===== src/rtl/addacc_pkg.sv =====
// Shared types and constants for the bit-serial accumulator stage.
package addacc_pkg;

  localparam int DEF_WIDTH = 8;

  typedef enum logic [0:0] {
    IDLE  = 1'b0,
    ACCUM = 1'b1
  } state_e;

  // Width of the per-word bit counter; it must hold 0..width-1.
  function automatic int cnt_width(input int width);
    return (width > 1) ? $clog2(width) : 1;
  endfunction

endpackage


===== src/rtl/addacc_serial_fa.sv =====
// One-bit full adder with a registered carry. `start` forces the carry-in
// to zero so the LSB of every word begins a fresh addition.
module addacc_serial_fa (
  input  logic clk,
  input  logic rst,
  input  logic en,
  input  logic start,
  input  logic a,
  input  logic b,
  output logic sum,
  output logic carry
);

  logic carry_q;
  logic carry_in;

  assign carry_in = start ? 1'b0 : carry_q;
  assign sum      = a ^ b ^ carry_in;
  assign carry    = (a & b) | (a & carry_in) | (b & carry_in);

  // Hold the carry between accepted bits; stalls leave it untouched.
  always_ff @(posedge clk) begin
    // NOTE: registers use <= so every flop samples pre-edge values,
    // independent of statement order.
    if (rst) carry_q <= 1'b0;
    else if (en) carry_q <= carry;
  end

endmodule


===== src/rtl/addacc_serial_acc.sv =====
// Bit-serial accumulator: adds LSB-first framed words from the DRO chain
// into a WIDTH-bit running sum, reporting it with a valid strobe, a sticky
// overflow flag and a framing-error strobe.
module addacc_serial_acc
  import addacc_pkg::*;
#(
  parameter int WIDTH = DEF_WIDTH
) (
  input  logic             clk,
  input  logic             rst,
  input  logic             bit_in,
  input  logic             bit_valid,
  input  logic             word_start,
  input  logic             clear,
  output logic [WIDTH-1:0] acc_out,
  output logic             acc_valid,
  output logic             overflow,
  output logic             busy,
  output logic             frame_err
);

  localparam int CW = cnt_width(WIDTH);
  localparam logic [CW-1:0] LAST = CW'(WIDTH - 1);

  state_e           state;
  logic [WIDTH-1:0] acc;
  logic [WIDTH-1:0] shadow;
  logic [CW-1:0]    bit_cnt;
  logic             clear_pend;

  logic             clear_eff;
  logic             accept_start;
  logic             accept_bit;
  logic             last_bit;
  logic [WIDTH-1:0] base;
  logic [WIDTH-1:0] new_acc;
  logic             fa_sum;
  logic             fa_carry;

  assign clear_eff    = clear | clear_pend;
  assign accept_start = bit_valid & word_start;
  assign accept_bit   = bit_valid & ~word_start & (state == ACCUM);
  assign last_bit     = accept_bit & (bit_cnt == LAST);
  assign busy         = (state == ACCUM);

  // Pick the word the current bit is added into: a new word starts from the
  // committed sum, an aborted one from the shadow, a cleared one from zero.
  always_comb begin
    // NOTE: default first so every path assigns base and no latch is inferred.
    base = acc;
    if (accept_start) begin
      if (clear_eff) base = '0;
      else if (state == ACCUM) base = shadow;
    end
  end

  addacc_serial_fa u_fa (
    .clk  (clk),
    .rst  (rst),
    .en   (accept_start | accept_bit),
    .start(accept_start),
    .a    (base[0]),
    .b    (bit_in),
    .sum  (fa_sum),
    .carry(fa_carry)
  );

  // Sum bits enter at the top; after WIDTH shifts the word is realigned.
  assign new_acc = {fa_sum, base[WIDTH-1:1]};

  // FSM, shift register, shadow, clear handling and output registers.
  always_ff @(posedge clk) begin
    if (rst) begin
      state      <= IDLE;
      acc        <= '0;
      shadow     <= '0;
      bit_cnt    <= '0;
      clear_pend <= 1'b0;
      acc_out    <= '0;
      acc_valid  <= 1'b0;
      overflow   <= 1'b0;
      frame_err  <= 1'b0;
    end else begin
      acc_valid <= 1'b0;
      frame_err <= 1'b0;
      if (accept_start) begin
        // Restart mid-word is a framing error; the partial word is dropped.
        frame_err  <= (state == ACCUM);
        shadow     <= base;
        acc        <= new_acc;
        bit_cnt    <= CW'(1);
        state      <= ACCUM;
        clear_pend <= 1'b0;
        if (clear_eff) begin
          acc_out  <= '0;
          overflow <= 1'b0;
        end
      end else if (state == IDLE) begin
        if (bit_valid) frame_err <= 1'b1;
        if (clear_eff) begin
          acc        <= '0;
          acc_out    <= '0;
          overflow   <= 1'b0;
          clear_pend <= 1'b0;
        end
      end else begin
        // Clear mid-word waits until the word completes or is aborted.
        if (clear) clear_pend <= 1'b1;
        if (accept_bit) begin
          acc     <= new_acc;
          bit_cnt <= bit_cnt + CW'(1);
          if (last_bit) begin
            acc_out   <= new_acc;
            acc_valid <= 1'b1;
            overflow  <= overflow | fa_carry;
            state     <= IDLE;
          end
        end
      end
    end
  end

endmodule

===== config.mk =====
export PLATFORM = asap7
export DESIGN_NAME = addacc_serial_acc
export DESIGN_NICKNAME = d
export VERILOG_FILES = /design/src/rtl/addacc_pkg.sv /design/src/rtl/addacc_serial_fa.sv /design/src/rtl/addacc_serial_acc.sv
export SDC_FILE = /design/constraint.sdc
export NUM_CORES = 1
export LEC_CHECK = 0
export BUFFER_PORTS_ARGS = -buffer_cell BUFx2_ASAP7_75t_R
export CAP_MARGIN = 20
export CORE_MARGIN = 1
export CORE_UTILIZATION = 40
export CORNER = BC
export DETAILED_ROUTE_END_ITERATION = 8
export PLACE_DENSITY = 0.59
export SLEW_MARGIN = 20
export SYNTH_ARGS = -nofsm -noshare
export SYNTH_HDL_FRONTEND = slang
export SYNTH_SLANG_ARGS = --single-unit

===== constraint.sdc =====
# times in ps, capacitances in fF
create_clock -name clk -period 427 [get_ports clk]
set_clock_uncertainty 5 [all_clocks]
set_input_delay 85.4 -clock clk [delete_from_list [all_inputs] [get_ports clk]]
set_output_delay 85.4 -clock clk [all_outputs]
set_load 0.5 [all_outputs]

===== asap7_excerpts/config.mk =====
# Excerpt of asap7/config.mk
# The design's config.mk overrides what is set with ?=.
export DONT_USE_CELLS          = *x1p*_ASAP7* *xp*_ASAP7*
export DONT_USE_CELLS          += SDF* ICG*
export IO_PLACER_H             ?= M4
export IO_PLACER_V             ?= M5
export PLACE_DENSITY ?= 0.60
export MIN_ROUTING_LAYER       ?= M2
export MIN_CLK_ROUTING_LAYER   ?= M4
export MAX_ROUTING_LAYER       ?= M7

===== asap7_excerpts/tech.lef =====
# Excerpt of asap7/lef/asap7_tech_1x_201209.lef
LAYER M1
  TYPE ROUTING ;
  DIRECTION VERTICAL ;
  PITCH 0.036 ;
  WIDTH 0.018 ;
END M1
LAYER M2
  TYPE ROUTING ;
  DIRECTION HORIZONTAL ;
  WIDTH 0.018 ;
  PITCH 0.045 0.036 ;
END M2
LAYER M3
  TYPE ROUTING ;
  DIRECTION VERTICAL ;
  PITCH 0.036 ;
  WIDTH 0.018 ;
END M3
LAYER M4
  TYPE ROUTING ;
  DIRECTION HORIZONTAL ;
  PITCH 0.048 ;
  WIDTH 0.024 ;
END M4
LAYER M5
  TYPE ROUTING ;
  DIRECTION VERTICAL ;
  PITCH 0.048 ;
  WIDTH 0.024 ;
END M5
LAYER M6
  TYPE ROUTING ;
  DIRECTION HORIZONTAL ;
  PITCH 0.064 ;
  WIDTH 0.032 ;
END M6
LAYER M7
  TYPE ROUTING ;
  DIRECTION VERTICAL ;
  PITCH 0.064 ;
  WIDTH 0.032 ;
  TYPE ROUTING ;
  DIRECTION VERTICAL ;
END M7
# Excerpt of asap7/lef/asap7sc7p5t_28_R_1x_220121a.lef
SITE asap7sc7p5t
  CLASS CORE ;
  SIZE 0.054 BY 0.270 ;
END asap7sc7p5t

===== asap7_excerpts/setRC.tcl =====
# Excerpt of asap7/setRC.tcl
# kohm/um and fF/um, for estimates until the routed wires are extracted.
set_layer_rc -layer M2 -resistance 4.62311E-02 -capacitance 1.84542E-01
set_layer_rc -layer M3 -resistance 3.63251E-02 -capacitance 1.53955E-01
set_layer_rc -layer M4 -resistance 2.03083E-02 -capacitance 1.89434E-01
set_layer_rc -layer M5 -resistance 1.93005E-02 -capacitance 1.71593E-01
set_layer_rc -layer M6 -resistance 1.18619E-02 -capacitance 1.76146E-01
set_layer_rc -layer M7 -resistance 1.25311E-02 -capacitance 1.47030E-01
set_wire_rc -signal -resistance 3.23151E-02 -capacitance 1.73323E-01
set_wire_rc -clock -resistance 5.13971E-02 -capacitance 1.44549E-01

===== asap7_excerpts/cells.lib =====
/* Excerpt of the cell library that the flow read, with its values unchanged. Cells: for some kinds
   of gate, the type with the most total area after synthesis of the first run. It also covers part
   of the worst setup path after synthesis of the first run. Delay tables are given for some arcs of
   that path. Units and nominal conditions, the same in each file, are given once. Everything else
   is left out. */
/* asap7/lib/NLDM/asap7sc7p5t_AO_RVT_FF_nldm_211120.lib.gz */
library (asap7sc7p5t_AO_RVT_FF_nldm_211120) {
  delay_model : table_lookup;
  capacitive_load_unit (1,ff);
  leakage_power_unit : "1pW";
  time_unit : "1ps";
  voltage_unit : "1V";
  nom_temperature : 0;
  nom_voltage : 0.77;
  operating_conditions (PVT_0P77V_0C) {
    process : 1;
    temperature : 0;
    voltage : 0.77;
  }
  cell (AO32x1_ASAP7_75t_R) {
    area : 0.11664;
    leakage_power () {
      value : 81.0493;
    }
    pin (Y) {
      direction : output;
      function : "(A1 * A2 * A3) + (B1 * B2)";
    }
    pin (A1) {
      direction : input;
      capacitance : 0.555933;
    }
    pin (A2) {
      direction : input;
      capacitance : 0.469737;
    }
    pin (A3) {
      direction : input;
      capacitance : 0.517448;
    }
    pin (B1) {
      direction : input;
      capacitance : 0.485909;
    }
    pin (B2) {
      direction : input;
      capacitance : 0.443089;
    }
  }
}
/* asap7/lib/NLDM/asap7sc7p5t_INVBUF_RVT_FF_nldm_220122.lib.gz */
library (asap7sc7p5t_INVBUF_RVT_FF_nldm_211120) {
  lu_table_template (delay_template_7x7_x1) {
    variable_1 : input_net_transition;
    variable_2 : total_output_net_capacitance;
  }
  cell (BUFx3_ASAP7_75t_R) {
    area : 0.08748;
    pin (Y) {
      direction : output;
      function : "A";
      timing () {
        related_pin : "A";
        timing_sense : positive_unate;
        timing_type : combinational;
        cell_rise (delay_template_7x7_x1) {
          index_1 ("5, 10, 20, 40, 80, 160, 320");
          index_2 ("1.44, 2.88, 5.76, 11.52, 23.04, 46.08, 92.16");
          values ( \
            "11.5991, 13.2707, 16.1685, 21.4832, 31.7658, 52.1587, 92.8633", \
            "13.1278, 14.7776, 17.6644, 22.9715, 33.2555, 53.6453, 94.3518", \
            "15.8255, 17.495, 20.3944, 25.6585, 35.9459, 56.3511, 97.0527", \
            "19.397, 21.1285, 24.0605, 29.4169, 39.6587, 60.0748, 100.767", \
            "24.01, 25.8579, 28.8689, 34.2457, 44.549, 64.9698, 105.804", \
            "29.7434, 31.8028, 35.0564, 40.4207, 50.6544, 71.1613, 111.883", \
            "36.184, 38.5544, 42.1955, 48.0169, 58.3653, 78.6883, 119.356" \
          );
        }
      }
    }
    pin (A) {
      direction : input;
      capacitance : 0.693513;
    }
  }
  cell (INVx1_ASAP7_75t_R) {
    area : 0.04374;
    leakage_power () {
      value : 32.6162;
    }
    pin (Y) {
      direction : output;
      function : "!A";
    }
    pin (A) {
      direction : input;
      capacitance : 0.683716;
    }
  }
}
/* asap7/lib/NLDM/asap7sc7p5t_SIMPLE_RVT_FF_nldm_211120.lib.gz */
library (asap7sc7p5t_SIMPLE_RVT_FF_nldm_250407) {
  lu_table_template (delay_template_7x7) {
    variable_1 : input_net_transition;
    variable_2 : total_output_net_capacitance;
  }
  cell (AND2x2_ASAP7_75t_R) {
    area : 0.08748;
    cell_leakage_power : 91.3895;
    leakage_power () {
      value : 91.3895;
    }
    pin (Y) {
      direction : output;
      function : "(A * B)";
    }
    pin (A) {
      direction : input;
      capacitance : 0.565527;
    }
    pin (B) {
      direction : input;
      capacitance : 0.577011;
    }
  }
  cell (AND4x2_ASAP7_75t_R) {
    area : 0.11664;
    pin (Y) {
      direction : output;
      function : "(A * B * C * D)";
      timing () {
        related_pin : "C";
        timing_sense : positive_unate;
        timing_type : combinational;
        cell_rise (delay_template_7x7) {
          index_1 ("5, 10, 20, 40, 80, 160, 320");
          index_2 ("1.44, 2.88, 5.76, 11.52, 23.04, 46.08, 92.16");
          values ( \
            "25.9816, 29.2532, 34.5815, 43.5585, 59.6119, 90.3532, 151.238", \
            "26.7633, 30.035, 35.3594, 44.3391, 60.3978, 91.1346, 151.998", \
            "28.2123, 31.4812, 36.802, 45.783, 61.8433, 92.5866, 153.455", \
            "30.7819, 34.1187, 39.4937, 48.5091, 64.6129, 95.3696, 156.24", \
            "34.9204, 38.3055, 43.7249, 52.9051, 69.1761, 100.047, 160.919", \
            "41.2708, 44.787, 50.3954, 59.6683, 76.0056, 107.025, 168.1", \
            "50.6486, 54.4838, 60.4592, 70.0532, 86.6389, 117.699, 178.812" \
          );
        }
      }
    }
    pin (A) {
      direction : input;
      capacitance : 0.656848;
    }
    pin (B) {
      direction : input;
      capacitance : 0.613642;
    }
    pin (C) {
      direction : input;
      capacitance : 0.611367;
    }
    pin (D) {
      direction : input;
      capacitance : 0.629098;
    }
  }
  cell (NOR2x1_ASAP7_75t_R) {
    area : 0.08748;
    cell_leakage_power : 45.8729;
    leakage_power () {
      value : 45.8729;
    }
    pin (Y) {
      direction : output;
      function : "(!A * !B)";
    }
    pin (A) {
      direction : input;
      capacitance : 1.08944;
    }
    pin (B) {
      direction : input;
      capacitance : 1.10419;
    }
  }
}
/* asap7/lib/NLDM/asap7sc7p5t_SEQ_RVT_FF_nldm_220123.lib */
library (asap7sc7p5t_SEQ_RVT_FF_nldm_220123) {
  cell (DFFHQNx1_ASAP7_75t_R) {
    area : 0.2916;
    leakage_power () {
      value : 150.698;
    }
    pin (QN) {
      direction : output;
      function : "IQN";
    }
    pin (CLK) {
      direction : input;
      capacitance : 0.52201;
    }
    pin (D) {
      direction : input;
      capacitance : 0.62135;
    }
    ff (IQN,IQNN) {
      clocked_on : "CLK";
      next_state : "!D";
    }
  }
}

# --- Word level (Yosys, flattened, before mapping) ---
# Index checks and enable logic that the tools add are counted.
word_totals:
  wordCells: 76
  reg_bits: 33
  inputBits: 6
  out_inout_bits: 12
op_classes:
  addsub: 1
  muxes: 32
  bitwise_logic: 17
  n_reduce_logical: 11
  eq_ne: 4
op_table:
  columns: ["operator", "count"]
  rows:
  - ["2-to-1 mux 8 bit", 12]
  - ["2-to-1 mux 1 bit", 20]
  - ["AND reduction 2 bit", 5]
  - ["bitwise AND 1 bit", 7]
  - ["!= test 3 x 1 -> 1 bit, second input constant", 2]
  - ["nonzero test 2 bit", 3]
  - ["OR 1 bit", 5]
  - ["OR reduction 4 bit", 1]
  - ["adder 3 x 1 -> 3 bit, second input constant", 1]
  - ["== test 3 bit, second input constant", 1]
  - ["inverter 1 bit", 3]
  - ["nonzero test 3 bit", 1]
  - ["!= test 2 bit, second input constant", 1]
  - ["OR reduction 2 bit", 1]
  - ["XOR 1 bit", 2]

# --- Logic depth before layout (Yosys ltp) ---
# Gate-level depths: netlist of the first run.
depth:
  word_depth: 11
  ltp_mapped: 9
  depth_no_buf: 8

# --- Cells and area by module ---
# Synthesis of the first run repeated with hierarchy kept, for this count alone.
hier_totals:
  cells_unflattened: 171
  hier_area_um2: 23.532
modules_own_cells:
  columns: ["module", "cells_each", "instances", "area_each_um2"]
  rows:
  - ["addacc_serial_acc", 163, 1, 22.570]
  - ["addacc_serial_fa", 8, 1, 0.962]

# --- Worst setup path after synthesis of the first run ---
# OpenSTA, ideal clock, no wires.
synth_path:
  kind: "input to register"
  from: "input port word_start"
  to: "register overflow"
  path_slack_ps: 145.4
  path_buffers: 2
  setup_time_ps: 15.2
  stages: 9
  arrival_ps: 261.4
  cell_sequence: "BUFx3 AND4x2 BUFx3 AO21x1 AO32x1 FAx1 OR5x1 OA21x2 NOR2x1"
synth_between:
  elab_chain_cells: 10
synth_lines:
  columns: ["element", "line", "text"]
  rows:
  - ["start: declaration", "addacc_serial_acc.sv:13", "input logic word_start,"]
  - ["bitwise AND 1 bit (*)", "addacc_serial_acc.sv:41", "assign accept_start = bit_valid & word_start;"]
  - ["2-to-1 mux 8 bit (*)", "addacc_serial_acc.sv:51", "if (accept_start) begin"]
  - ["net base[0]", "addacc_serial_acc.sv:35", "logic [WIDTH-1:0] base;"]
  - ["bitwise AND 1 bit", "addacc_serial_fa.sv:19", "assign carry = (a & b) | (a & carry_in) | (b & carry_in);"]
  - ["OR 1 bit (*) (2 in a row)", "addacc_serial_fa.sv:19", null]
  - ["OR 1 bit (*)", "addacc_serial_acc.sv:115", "overflow <= overflow | fa_carry;"]
  - ["2-to-1 mux 1 bit (*)", "addacc_serial_acc.sv:112", "if (last_bit) begin"]
  - ["2-to-1 mux 1 bit (*)", "addacc_serial_acc.sv:109", "if (accept_bit) begin"]
  - ["2-to-1 mux 1 bit (*)", "addacc_serial_acc.sv:98", "end else if (state == IDLE) begin"]
  - ["2-to-1 mux 1 bit (*)", "addacc_serial_acc.sv:86", "if (accept_start) begin"]
  - ["end signal: assignment", "addacc_serial_acc.sv:115", null]
  - ["end: declaration", "addacc_serial_acc.sv:17", "output logic overflow,"]
# Mark *: on every way through the listed nets, which the timed path passes. The rest lies on a longest branch. The select of a mux whose other input is x is not followed.
# A chain may end at the register's enable or synchronous reset.

# --- Final worst setup path of the first run ---
layout_path:
  from: "register state, in the netlist busy"
  to: "output port busy"
layout_rtl:
  columns: ["element", "line", "text"]
  rows:
  - ["start: declaration", "addacc_serial_acc.sv:25", "state_e state;"]
  - ["start signal: assignment", "addacc_serial_acc.sv:74", "state <= IDLE;"]
  - ["start signal: assignment", "addacc_serial_acc.sv:92", "state <= ACCUM;"]
  - ["start signal: assignment", "addacc_serial_acc.sv:116", "state <= IDLE;"]
  - ["end: declaration", "addacc_serial_acc.sv:18", "output logic busy,"]
# No word-level cell between the ends.

# --- Cells and area after synthesis of the first run, for the excerpt's cell types ---
synth_cell_usage:
  columns: ["cell", "count", "total_area_um2"]
  rows:
  - ["DFFHQNx1", 33, 9.623]
  - ["AO32x1", 16, 1.866]
  - ["NOR2x1", 18, 1.575]
  - ["INVx1", 34, 1.487]
  - ["AND2x2", 10, 0.875]
  - ["BUFx3", 5, 0.437]
  - ["AND4x2", 1, 0.117]
  - ["other types (21)", 63, 6.896]
  - ["total", 180, 22.876]

# --- Cell delays on the worst setup path before layout of the first run ---
# OpenSTA, ideal clock, no wires.
synth_launch:
  kind: "input to register"
  input_arrival_ps: 85.4
synth_path_arcs:
  columns: ["cell", "pins", "edges", "input_slew_ps", "fanout", "load_cap_fF", "arc_delay_ps", "t_out_ps"]
  rows:
  - ["BUFx3", "A -> Y", "rise -> rise", 0.0, 9, 7.13, 15.9, 101.3]
  - ["AND4x2", "C -> Y", "rise -> rise", 17.3, 9, 4.50, 34.1, 135.4]
  - ["BUFx3", "A -> Y", "rise -> rise", 21.4, 10, 4.71, 19.6, 155.0]
  - ["AO21x1", "A2 -> Y", "rise -> rise", 12.9, 1, 0.49, 13.7, 168.7]
  - ["AO32x1", "B1 -> Y", "rise -> rise", 6.8, 1, 1.65, 20.8, 189.5]
  - ["FAx1", "CI -> CON", "rise -> fall", 15.2, 2, 1.57, 17.6, 207.1]
  - ["OR5x1", "D -> Y", "fall -> fall", 25.6, 1, 0.63, 34.0, 241.1]
  - ["OA21x2", "B -> Y", "fall -> fall", 10.9, 1, 1.10, 13.9, 255.0]
  - ["NOR2x1", "B -> Y", "fall -> rise", 7.4, 1, 0.62, 6.3, 261.4]
synth_path_end:
  arrival_ps: 261.4
  required_time_ps: 406.8
  path_slack_ps: 145.4

==> metrics, run 1 <==
crit path DAT 181 ps; Num CTS Buffers 5; CTS hold repair buffers 0; DIE AREA 91.43 µm²; setup TNS 0 ps; upper clock frequency limit 3.685 GHz; final setup fails 0; GRT Total Usage 5.453%; R2R Setup Slk 186 ps; Tmin final 271.4 ps; Yosys reg bits 33; worst skew pair latency 37 ps; fin. max-slew vios 0; Hold Fails Final Rpt 0; Critical Path Fanout Max 24; Via density 6.151; gpl congestion 0.5084; ANT cells 0; Starting Density 41.81%; fillers 300; most common cell after layout, fill and taps aside INVx1; Initial DRC Count 38; Static Leak 14.12 nW; max-cap viol count 0; critical path class flip-flop to output port; Synthesized Nets 187; Port Buffers 17; critical path endpoint category output port; Layout area overhead 9.943%; post_cts resized 0; Worst-Margin Slew 150.8 ps; worst hold path cell count 1; FF-to-FF Start busy$_SDFF_PP0_; wirelength, routed 381 µm; Worst Setup EP busy; CTS Sinks 33; Post-DP Area 24.52 µm²; postcts setup bufs 0; Die Width 9.562 µm; global-route wire length before repair 632 µm; reg2reg path depth 4; reg-to-reg endpoint acc_out[3]$_SDFFE_PP0P_; number of global-route vias before repair 1457; most frequent cells in the layout INVx1, DFFHQNx1, BUFx2, NOR2x1, AO32x1; final core occ 45.96%; CTS tree built; CTS max path bufs 2; Worst VDD drop 1.663 mV; vias post-DR 1507; Yosys warning count 1; Cells after DPL 237; row cnt 27; Netlist cell types 28; fraction of layout cells with a size suffix above 1 25.65%; unrepaired setup endpoints after global routing false; hpwl dp 271.7 µm; status complete, no violations; CORE AREA 54.72 µm²; CP startpoint busy$_SDFF_PP0_; Final period util 63.56%; Die H 9.562 µm; Ports 18; drt pass-1 iters 3; CTS root buf BUFx2; H-tree depth 2; antenna viol nets, final 0; gr ovfl total 0; Net count, final 197; critical path data required time 337 ps; Avg Inst Size Synth 0.1271 µm²; Post-Syn Instances 180; DR WL/cell 1.555 µm; Power per Cell Area 8301 nW/µm²; Relative slew margins 52.87%; Residual DRC 0; HP Class flip-flop to flip-flop; largest net degree at the start of global routing 31; post-route cell area 25.15 µm²; register area share after synthesis 42.07%; type of origin of the critical path flip-flop; CTS clk-pin slew, worst paths 23 ps; non-filler cells, final 245; cell area after synthesis 22.88 µm²
[worst max-delay path: stages, from the launching register on]
cell,delay (ps)
DFFHQNx1,100
INVx3,19
BUFx2,19
[synthesized netlist by cell type]
cell type,instances,area (µm²)
BUFx3,5,0.4374
INVx1,34,1.487
AND2x2,10,0.8748
OA21x2,4,0.4082
AO33x2,1,0.1458
NOR2x2,1,0.1458
BUFx2,8,0.5832
AOI21x1,1,0.1166
AO22x1,12,1.575
FAx1,1,0.2041
AND4x2,1,0.1166
BUFx6f,1,0.1458
OR5x1,1,0.1166
AOI211x1,2,0.3499
NOR2x1,18,1.575
AND4x1,1,0.1021
AO21x1,10,0.8748
OA211x2,4,0.4666
NAND2x1,3,0.2624
OR3x1,4,0.3499
NOR3x1,1,0.1604
OR4x1,2,0.2041
DFFHQNx1,33,9.623
XOR2x2,2,0.3208
AO32x1,16,1.866
INVx3,1,0.07290
OAI21x1,1,0.1166
AND3x1,2,0.1750
[power breakdown]
group	switching (mW)	leakage, nW	total (mW)	internal (mW)
clock network	0.0403	0.397	0.0659	0.0256
logic	0.0130	8.30	0.0215	0.00844
registers	0.00300	5.42	0.121	0.118
[cells by family after synthesis]
group,Yosys count,share of synthesized area (%)
AOI/OAI and AO/OA,51,25.88
xor gates and xnor gates,2,1.402
adders and majority gates,1,0.8923
buffers and inverters,49,11.92
DFF,33,42.07
and+or+nand+nor,44,17.85
[sequential cells by signal (all words and copies together) (netlist names)]
name and flops:
acc 8, acc_out 8, shadow 8, bit_cnt 3, acc_valid 1, busy 1
clear_pend 1, frame_err 1, overflow 1, u_fa.carry_q 1
[per-layer routing]
| layer | wire length, µm | share of wire, % | global-route usage [%] | vias up |
|---|---|---|---|---|
| M7 | 0 | 0 | 0 | - |
| M3 | 187 | 49 | 10.92 | 52 |
| M6 | 0 | 0 | 0 | 0 |
| M5 | 9 | 2.4 | 1.679 | 0 |
| M4 | 20 | 5.2 | 2.205 | 15 |
| M1 | - | - | - | 630 |
| M2 | 163 | 43 | 11.64 | 810 |
[how the worst min path moves through the flow]
stage	endpoint	start
after floorplan	clear_pend$_SDFFE_PP0P_	clear_pend$_SDFFE_PP0P_
after global placement	clear_pend$_SDFFE_PP0P_	clear_pend$_SDFFE_PP0P_
after detailed placement	clear_pend$_SDFFE_PP0P_	clear_pend$_SDFFE_PP0P_
after CTS	clear_pend$_SDFFE_PP0P_	clear_pend$_SDFFE_PP0P_
after global routing	clear_pend$_SDFFE_PP0P_	clear_pend$_SDFFE_PP0P_
final	clear_pend$_SDFFE_PP0P_	clear_pend$_SDFFE_PP0P_
[stage by stage]
| step | hold slack [ps] | setup WS, ps | power [mW] |
|---|---|---|---|
| 6_report | 38.76 | 155.6 | 0.2088 |
| 5_1_grt | 41.39 | 146.6 | 0.2138 |
| 4_1_cts | 38.90 | 154.0 | 0.2099 |
| 3_5_place_dp | 38.17 | 138.4 | 0.1476 |
| 3_3_place_gp | 38.01 | 141.7 | 0.1476 |
| 2_1_floorplan | 36.06 | 145.4 | 0.1463 |
[final cells by class]
type	instances	area (µm²)	share of cell area, %
clock buffer	7	0.5540	2.203
clock inverter	1	0.07290	0.2899
inverter	35	1.560	6.203
multi-input combinational	98	10.53	41.86
sequential	33	9.623	38.26
tap	54	1.575	6.261
timing repair buffer	17	1.239	4.928
No activity file was read; power rests on OpenSTA's default activity.
==> run 2, diff against run 1 <==
--- a/config.mk
+++ b/config.mk
@@ -5,13 +5,14 @@
 export SDC_FILE = /design/constraint.sdc
 export NUM_CORES = 1
 export LEC_CHECK = 0
+export ABC_AREA = 1
 export BUFFER_PORTS_ARGS = -buffer_cell BUFx2_ASAP7_75t_R
 export CAP_MARGIN = 20
 export CORE_MARGIN = 1
 export CORE_UTILIZATION = 40
 export CORNER = BC
 export DETAILED_ROUTE_END_ITERATION = 8
-export PLACE_DENSITY = 0.59
+export PLACE_DENSITY = 0.58
 export SLEW_MARGIN = 20
 export SYNTH_ARGS = -nofsm -noshare
 export SYNTH_HDL_FRONTEND = slang
==> constraint.sdc (replaced) <==
# times in ps, capacitances in fF
create_clock -name clk -period 255 [get_ports clk]
set_clock_uncertainty 5 [all_clocks]
set_input_delay 51 -clock clk [delete_from_list [all_inputs] [get_ports clk]]
set_output_delay 51 -clock clk [all_outputs]
set_load 0.5 [all_outputs]
==> run 2 against run 1 <==
Routed wire length rose by 15%. Setup slack got worse by 110 ps. Die area rose by 16%. First-iteration DRC count fell by 39%. Sequential power rose by 67%. Via count rose by 15%. Power rose by 74%. Worst hold slack got worse by 6.4 ps. Flip-flop and latch count did not move. Global-route usage barely moved. Critical path type unchanged. Synthesized cell count rose by 25%.
==> metrics, run 2 <==
DR WL/cell 1.443 µm; Hold Fails Final Rpt 0; Worst-Margin Slew 68.48 ps; Via density 5.672; gpl congestion 0.5175; CTS tree built; slowest CP cell DFFHQNx1; global-route wire length before repair 748 µm; CTS Sinks 33; GRT Total Usage 5.439%; buffers and inverters on the worst path 3; fraction of layout cells with a size suffix above 1 24.08%; most frequent cells in the layout INVx1, NOR2x1, DFFHQNx1, NAND2x1, BUFx2; Residual DRC 0; cell area after synthesis 27.69 µm²; Worst VDD drop 2.359 mV; Total Power 0.3631 mW; Yosys top cell area share 34.76%; vias post-DR 1730; largest net degree at the start of global routing 18; type of origin of the critical path flip-flop; area of the multi-input gates 15.10 µm²; CTS hold repair buffers 0; Power per Cell Area 11810 nW/µm²; post_cts resized 0; unrepaired setup endpoints after global routing false; wirelength, routed 440 µm; final setup fails 0; Yosys warning count 1; Largest regs acc: 8 flops, acc_out: 8 flops, shadow: 8 flops; status complete, no violations; DIE AREA 106.5 µm²; Die H 10.32 µm; CTS clk-pin slew, worst paths 22 ps; Worst Hold End overflow$_SDFFE_PP0P_; HP Class flip-flop to flip-flop; FF-to-FF Start busy$_SDFF_PP0_; cell taking the most area after synthesis DFFHQNx1; Final period util 83.39%; hpwl dp 333.2 µm; cell-by-cell trace of the critical path BUFx3 > INVx2 > BUFx2; Netlist cell types 26; Crit path max-delay family buffers and inverters; max-cap viol count 0; CP startpoint busy$_SDFF_PP0_; reg2reg path depth 7; ANT cells 0; hold path start overflow$_SDFFE_PP0P_; worst skew pair latency 38 ps; crit path DAT 157 ps; reg-to-reg endpoint acc[2]$_SDFFE_PP0P_; Post-Syn Instances 225; Yosys reg bits 33; total area of sequential cells 9.623 µm²; fin. max-slew vios 0; setup TNS 0 ps; Critical Path Fanout Max 11; crit-path max cell delay 46 ps; Tmin final 212.6 ps; CTS max path bufs 2; H-tree depth 2; Layout area overhead 11.01%; R2R Setup Slk 42 ps; Num CTS Buffers 5; critical path data required time 199 ps; gr ovfl total 0; Avg Inst Size Synth 0.1231 µm²; Synthesized Nets 232; asr flop ratio synth 0%; Initial DRC Count 23; Port Buffers 17; drt pass-1 iters 2; Die Width 10.32 µm; Relative slew margins 78.60%; Most used DFF post-synth DFFHQNx1; Starting Density 41.37%; fillers 363; Net count, final 252; antenna viol nets, final 0; top cells by area, synth DFFHQNx1, NOR2x1, OAI21x1, NAND2x1, AOI21x1; most numerous cell in the Yosys netlist INVx1; Ports 18; critical path endpoint category output port; register area share after synthesis 34.76%; upper clock frequency limit 4.703 GHz; worst hold path cell count 1; critical path class flip-flop to output port; Static Leak 17.28 nW; CTS root buf BUFx2; CORE AREA 66.92 µm²; most frequent cells after synthesis INVx1, NOR2x1, DFFHQNx1; postcts setup bufs 0; number of global-route vias before repair 1605; row cnt 30; most common cell after layout, fill and taps aside INVx1
-- run 2: worst register-to-register path, stage delays in order, from the launching register on --
cell	delay, ps
DFFHQNx1	47
BUFx3	24
INVx2	24
OAI21x1	28
OAI21x1	33
INVx3	20
NAND2x1	11
AOI21x1	9
-- run 2: worst max-delay path by stage --
stage	to	slack [ps]	cells after the start
finish	busy	42	3
global route	acc[2]$_SDFFE_PP0P_	32	7
CTS	acc[2]$_SDFFE_PP0P_	41	7
detailed placement	acc_out[7]$_SDFFE_PP0P_	17	10
global placement	acc_out[7]$_SDFFE_PP0P_	17	10
floorplan	acc_out[7]$_SDFFE_PP0P_	26	10
-- run 2: cell families after synthesis --
| family | after synthesis | synth area share (%) |
|---|---|---|
| fa+ha+maj | 1 | 0.7372 |
| compound gates | 55 | 23.85 |
| xor+xnor | 1 | 0.5793 |
| simple gates | 84 | 29.38 |
| flops | 33 | 34.76 |
| buf+inv | 51 | 10.69 |
-- run 2: metrics by stage --
stage	hold slack (ps)	area, µm²	instances	worst slack (ps)	util (%)
floorplan	30.13	27.69	225	26.08	-
global placement	31.20	30.18	298	17.43	45.10
detailed placement	31.62	30.18	298	17.08	45.10
CTS	32.10	30.73	305	40.65	45.93
global route	33.20	30.73	305	31.58	45.93
finish	32.35	30.73	305	42.35	45.93
-- run 2: area by class of cell --
class                   instances  area share (%)
clock buffers                   7           1.803
inverters                      40           6.025
multi-input cells             141           49.15
flip-flops and latches         33           31.31
well taps                      60           5.693
repair buffers                 24           6.025
-- run 2: power by group --
group          total [mW]  internal, mW  switching (mW)  leakage, nW
logic              0.0544        0.0160          0.0384         11.5
clock network       0.107        0.0409          0.0661        0.348
registers           0.202         0.198         0.00325         5.42
total               0.363         0.255           0.108         17.3
-- run 2: per-layer routing --
layer | vias up | wire length, µm | track usage, %
M1 | 731 | - | -
M2 | 915 | 190 | 12.19
M3 | 72 | 206 | 10.59
M4 | 12 | 31 | 1.946
M5 | 0 | 10 | 1.674
M6 | 0 | 0 | 0
M7 | - | 0 | 0
==> run 3, diff against run 2 <==
==> constraint.sdc (replaced) <==
# times in ps, capacitances in fF
create_clock -name clk -period 220 [get_ports clk]
set_clock_uncertainty 5 [all_clocks]
set_input_delay 44 -clock clk [delete_from_list [all_inputs] [get_ports clk]]
set_output_delay 44 -clock clk [all_outputs]
set_load 0.5 [all_outputs]
==> run 3 against run 2 <==
Utilization up 1.2 points. Flip-flop and latch count did not move. Cell count is 2.0% higher. Non-clock buffer count increased by 5. Power up 31%. Critical path depth is 1 higher. Largest cell class unchanged. Largest power group unchanged.
==> metrics, run 3 (same netlist as run 2, synthesis figures left out) <==
final setup fails 0; CTS Sinks 33; H-tree depth 2; worst hold path cell count 1; Hold Fails Final Rpt 0; antenna viol nets, final 0; Ports 18; drt pass-1 iters 2; Die H 10.32 µm; gpl congestion 0.5110; wirelength, routed 437 µm; CTS hold repair buffers 0; FF-to-FF Start busy$_SDFF_PP0_; row cnt 30; Worst-Margin Slew 67.08 ps; status complete, no violations; critical path class flip-flop to output port; Initial DRC Count 3; Net count, final 257; type of origin of the critical path flip-flop; Relative slew margins 79.04%; global-route wire length before repair 735 µm; post-route cell area 31.54 µm²; CTS max path bufs 2; postcts setup bufs 0; Residual DRC 0; Tmin final 212.1 ps; Via density 5.383; Worst Hold End overflow$_SDFFE_PP0P_; ANT cells 0; unrepaired setup endpoints after global routing false; HP Class flip-flop to flip-flop; gr ovfl total 0; CTS root buf BUFx2; CORE AREA 66.92 µm²; Critical Path Fanout Max 7; Crit path max-delay family buffers and inverters; Largest regs acc: 8 flops, acc_out: 8 flops, shadow: 8 flops; critical path endpoint category output port; Post-DP Area 30.55 µm²; Final period util 96.41%; CTS tree built; DR WL/cell 1.405 µm; number of global-route vias before repair 1616; largest net degree at the start of global routing 18; crit-path max cell delay 46 ps; R2R Setup Slk 14 ps; Worst VDD drop 3.330 mV; Num CTS Buffers 5; final core occ 47.12%; setup TNS 0 ps; worst skew pair latency 38 ps; slowest CP cell DFFHQNx1; reg-to-reg endpoint acc_out[7]$_SDFFE_PP0P_; max-cap viol count 0; vias post-DR 1674; Starting Density 41.37%; fin. max-slew vios 0; GRT Total Usage 5.406%; Power per Cell Area 15100 nW/µm²; Layout area overhead 13.90%; CTS clk-pin slew, worst paths 24 ps; Static Leak 18.06 nW; critical path data required time 171 ps; crit path DAT 163 ps; Port Buffers 17; reg2reg path depth 9; cell mode on critical path BUFx3; cell-by-cell trace of the critical path BUFx3 > INVx2 > BUFx3 > BUFx2; Hold WS 31.74 ps; buffers and inverters on the worst path 4; fraction of layout cells with a size suffix above 1 26.29%; most frequent cells in the layout INVx1, NOR2x1, DFFHQNx1, NAND2x1, BUFx2; hpwl dp 339.2 µm; upper clock frequency limit 4.715 GHz; Die Width 10.32 µm; post_cts resized 0; hold path start overflow$_SDFFE_PP0P_; DIE AREA 106.5 µm²
==> run 3: cell type report <==
class,count,area [µm²]
sequential,33,9.623
clock buffer,8,0.9040
tap,60,1.750
timing repair buffer,29,2.289
inverter,40,1.866
fill,389,35.39
multi-input combinational,141,15.10
==> run 3: per-stage QoR <==
stage / worst slack [ps] / std cells / power [mW]
2_1_floorplan: 0.3148 / 225 / 0.2999
3_3_place_gp: 2.329 / 302 / 0.3094
3_5_place_dp: 1.468 / 302 / 0.3092
4_1_cts: 1.981 / 310 / 0.4792
5_1_grt: 2.150 / 311 / 0.4888
6_report: 7.899 / 311 / 0.4761
==> run 3: where the power goes <==
part	switching [mW]	total (mW)	leakage, nW	internal, mW
combinational	0.0451	0.0662	11.9	0.0211
clock	0.0787	0.176	0.718	0.0974
sequential	0.00378	0.234	5.42	0.230
==> run 3: worst max-delay path by stage <==
stage | startpoint | end | slack [ps] | cells after the start
after floorplan | word_start | acc_out[7]$_SDFFE_PP0P_ | 0.3 | 10
after global placement | word_start | acc_out[7]$_SDFFE_PP0P_ | 2 | 10
after detailed placement | word_start | acc_out[7]$_SDFFE_PP0P_ | 1 | 10
after CTS | busy$_SDFF_PP0_ | busy | 2 | 4
after global routing | busy$_SDFF_PP0_ | busy | 2 | 4
final | busy$_SDFF_PP0_ | busy | 8 | 4
==> run 3: per-layer routing <==
metal	vias to the layer above	GRT usage, %	wire, µm
M6	0	0	0
M3	43	10.24	196
M5	0	2.220	13
M4	13	1.909	26
M7	-	0	0
M2	875	11.99	200
M1	743	-	-
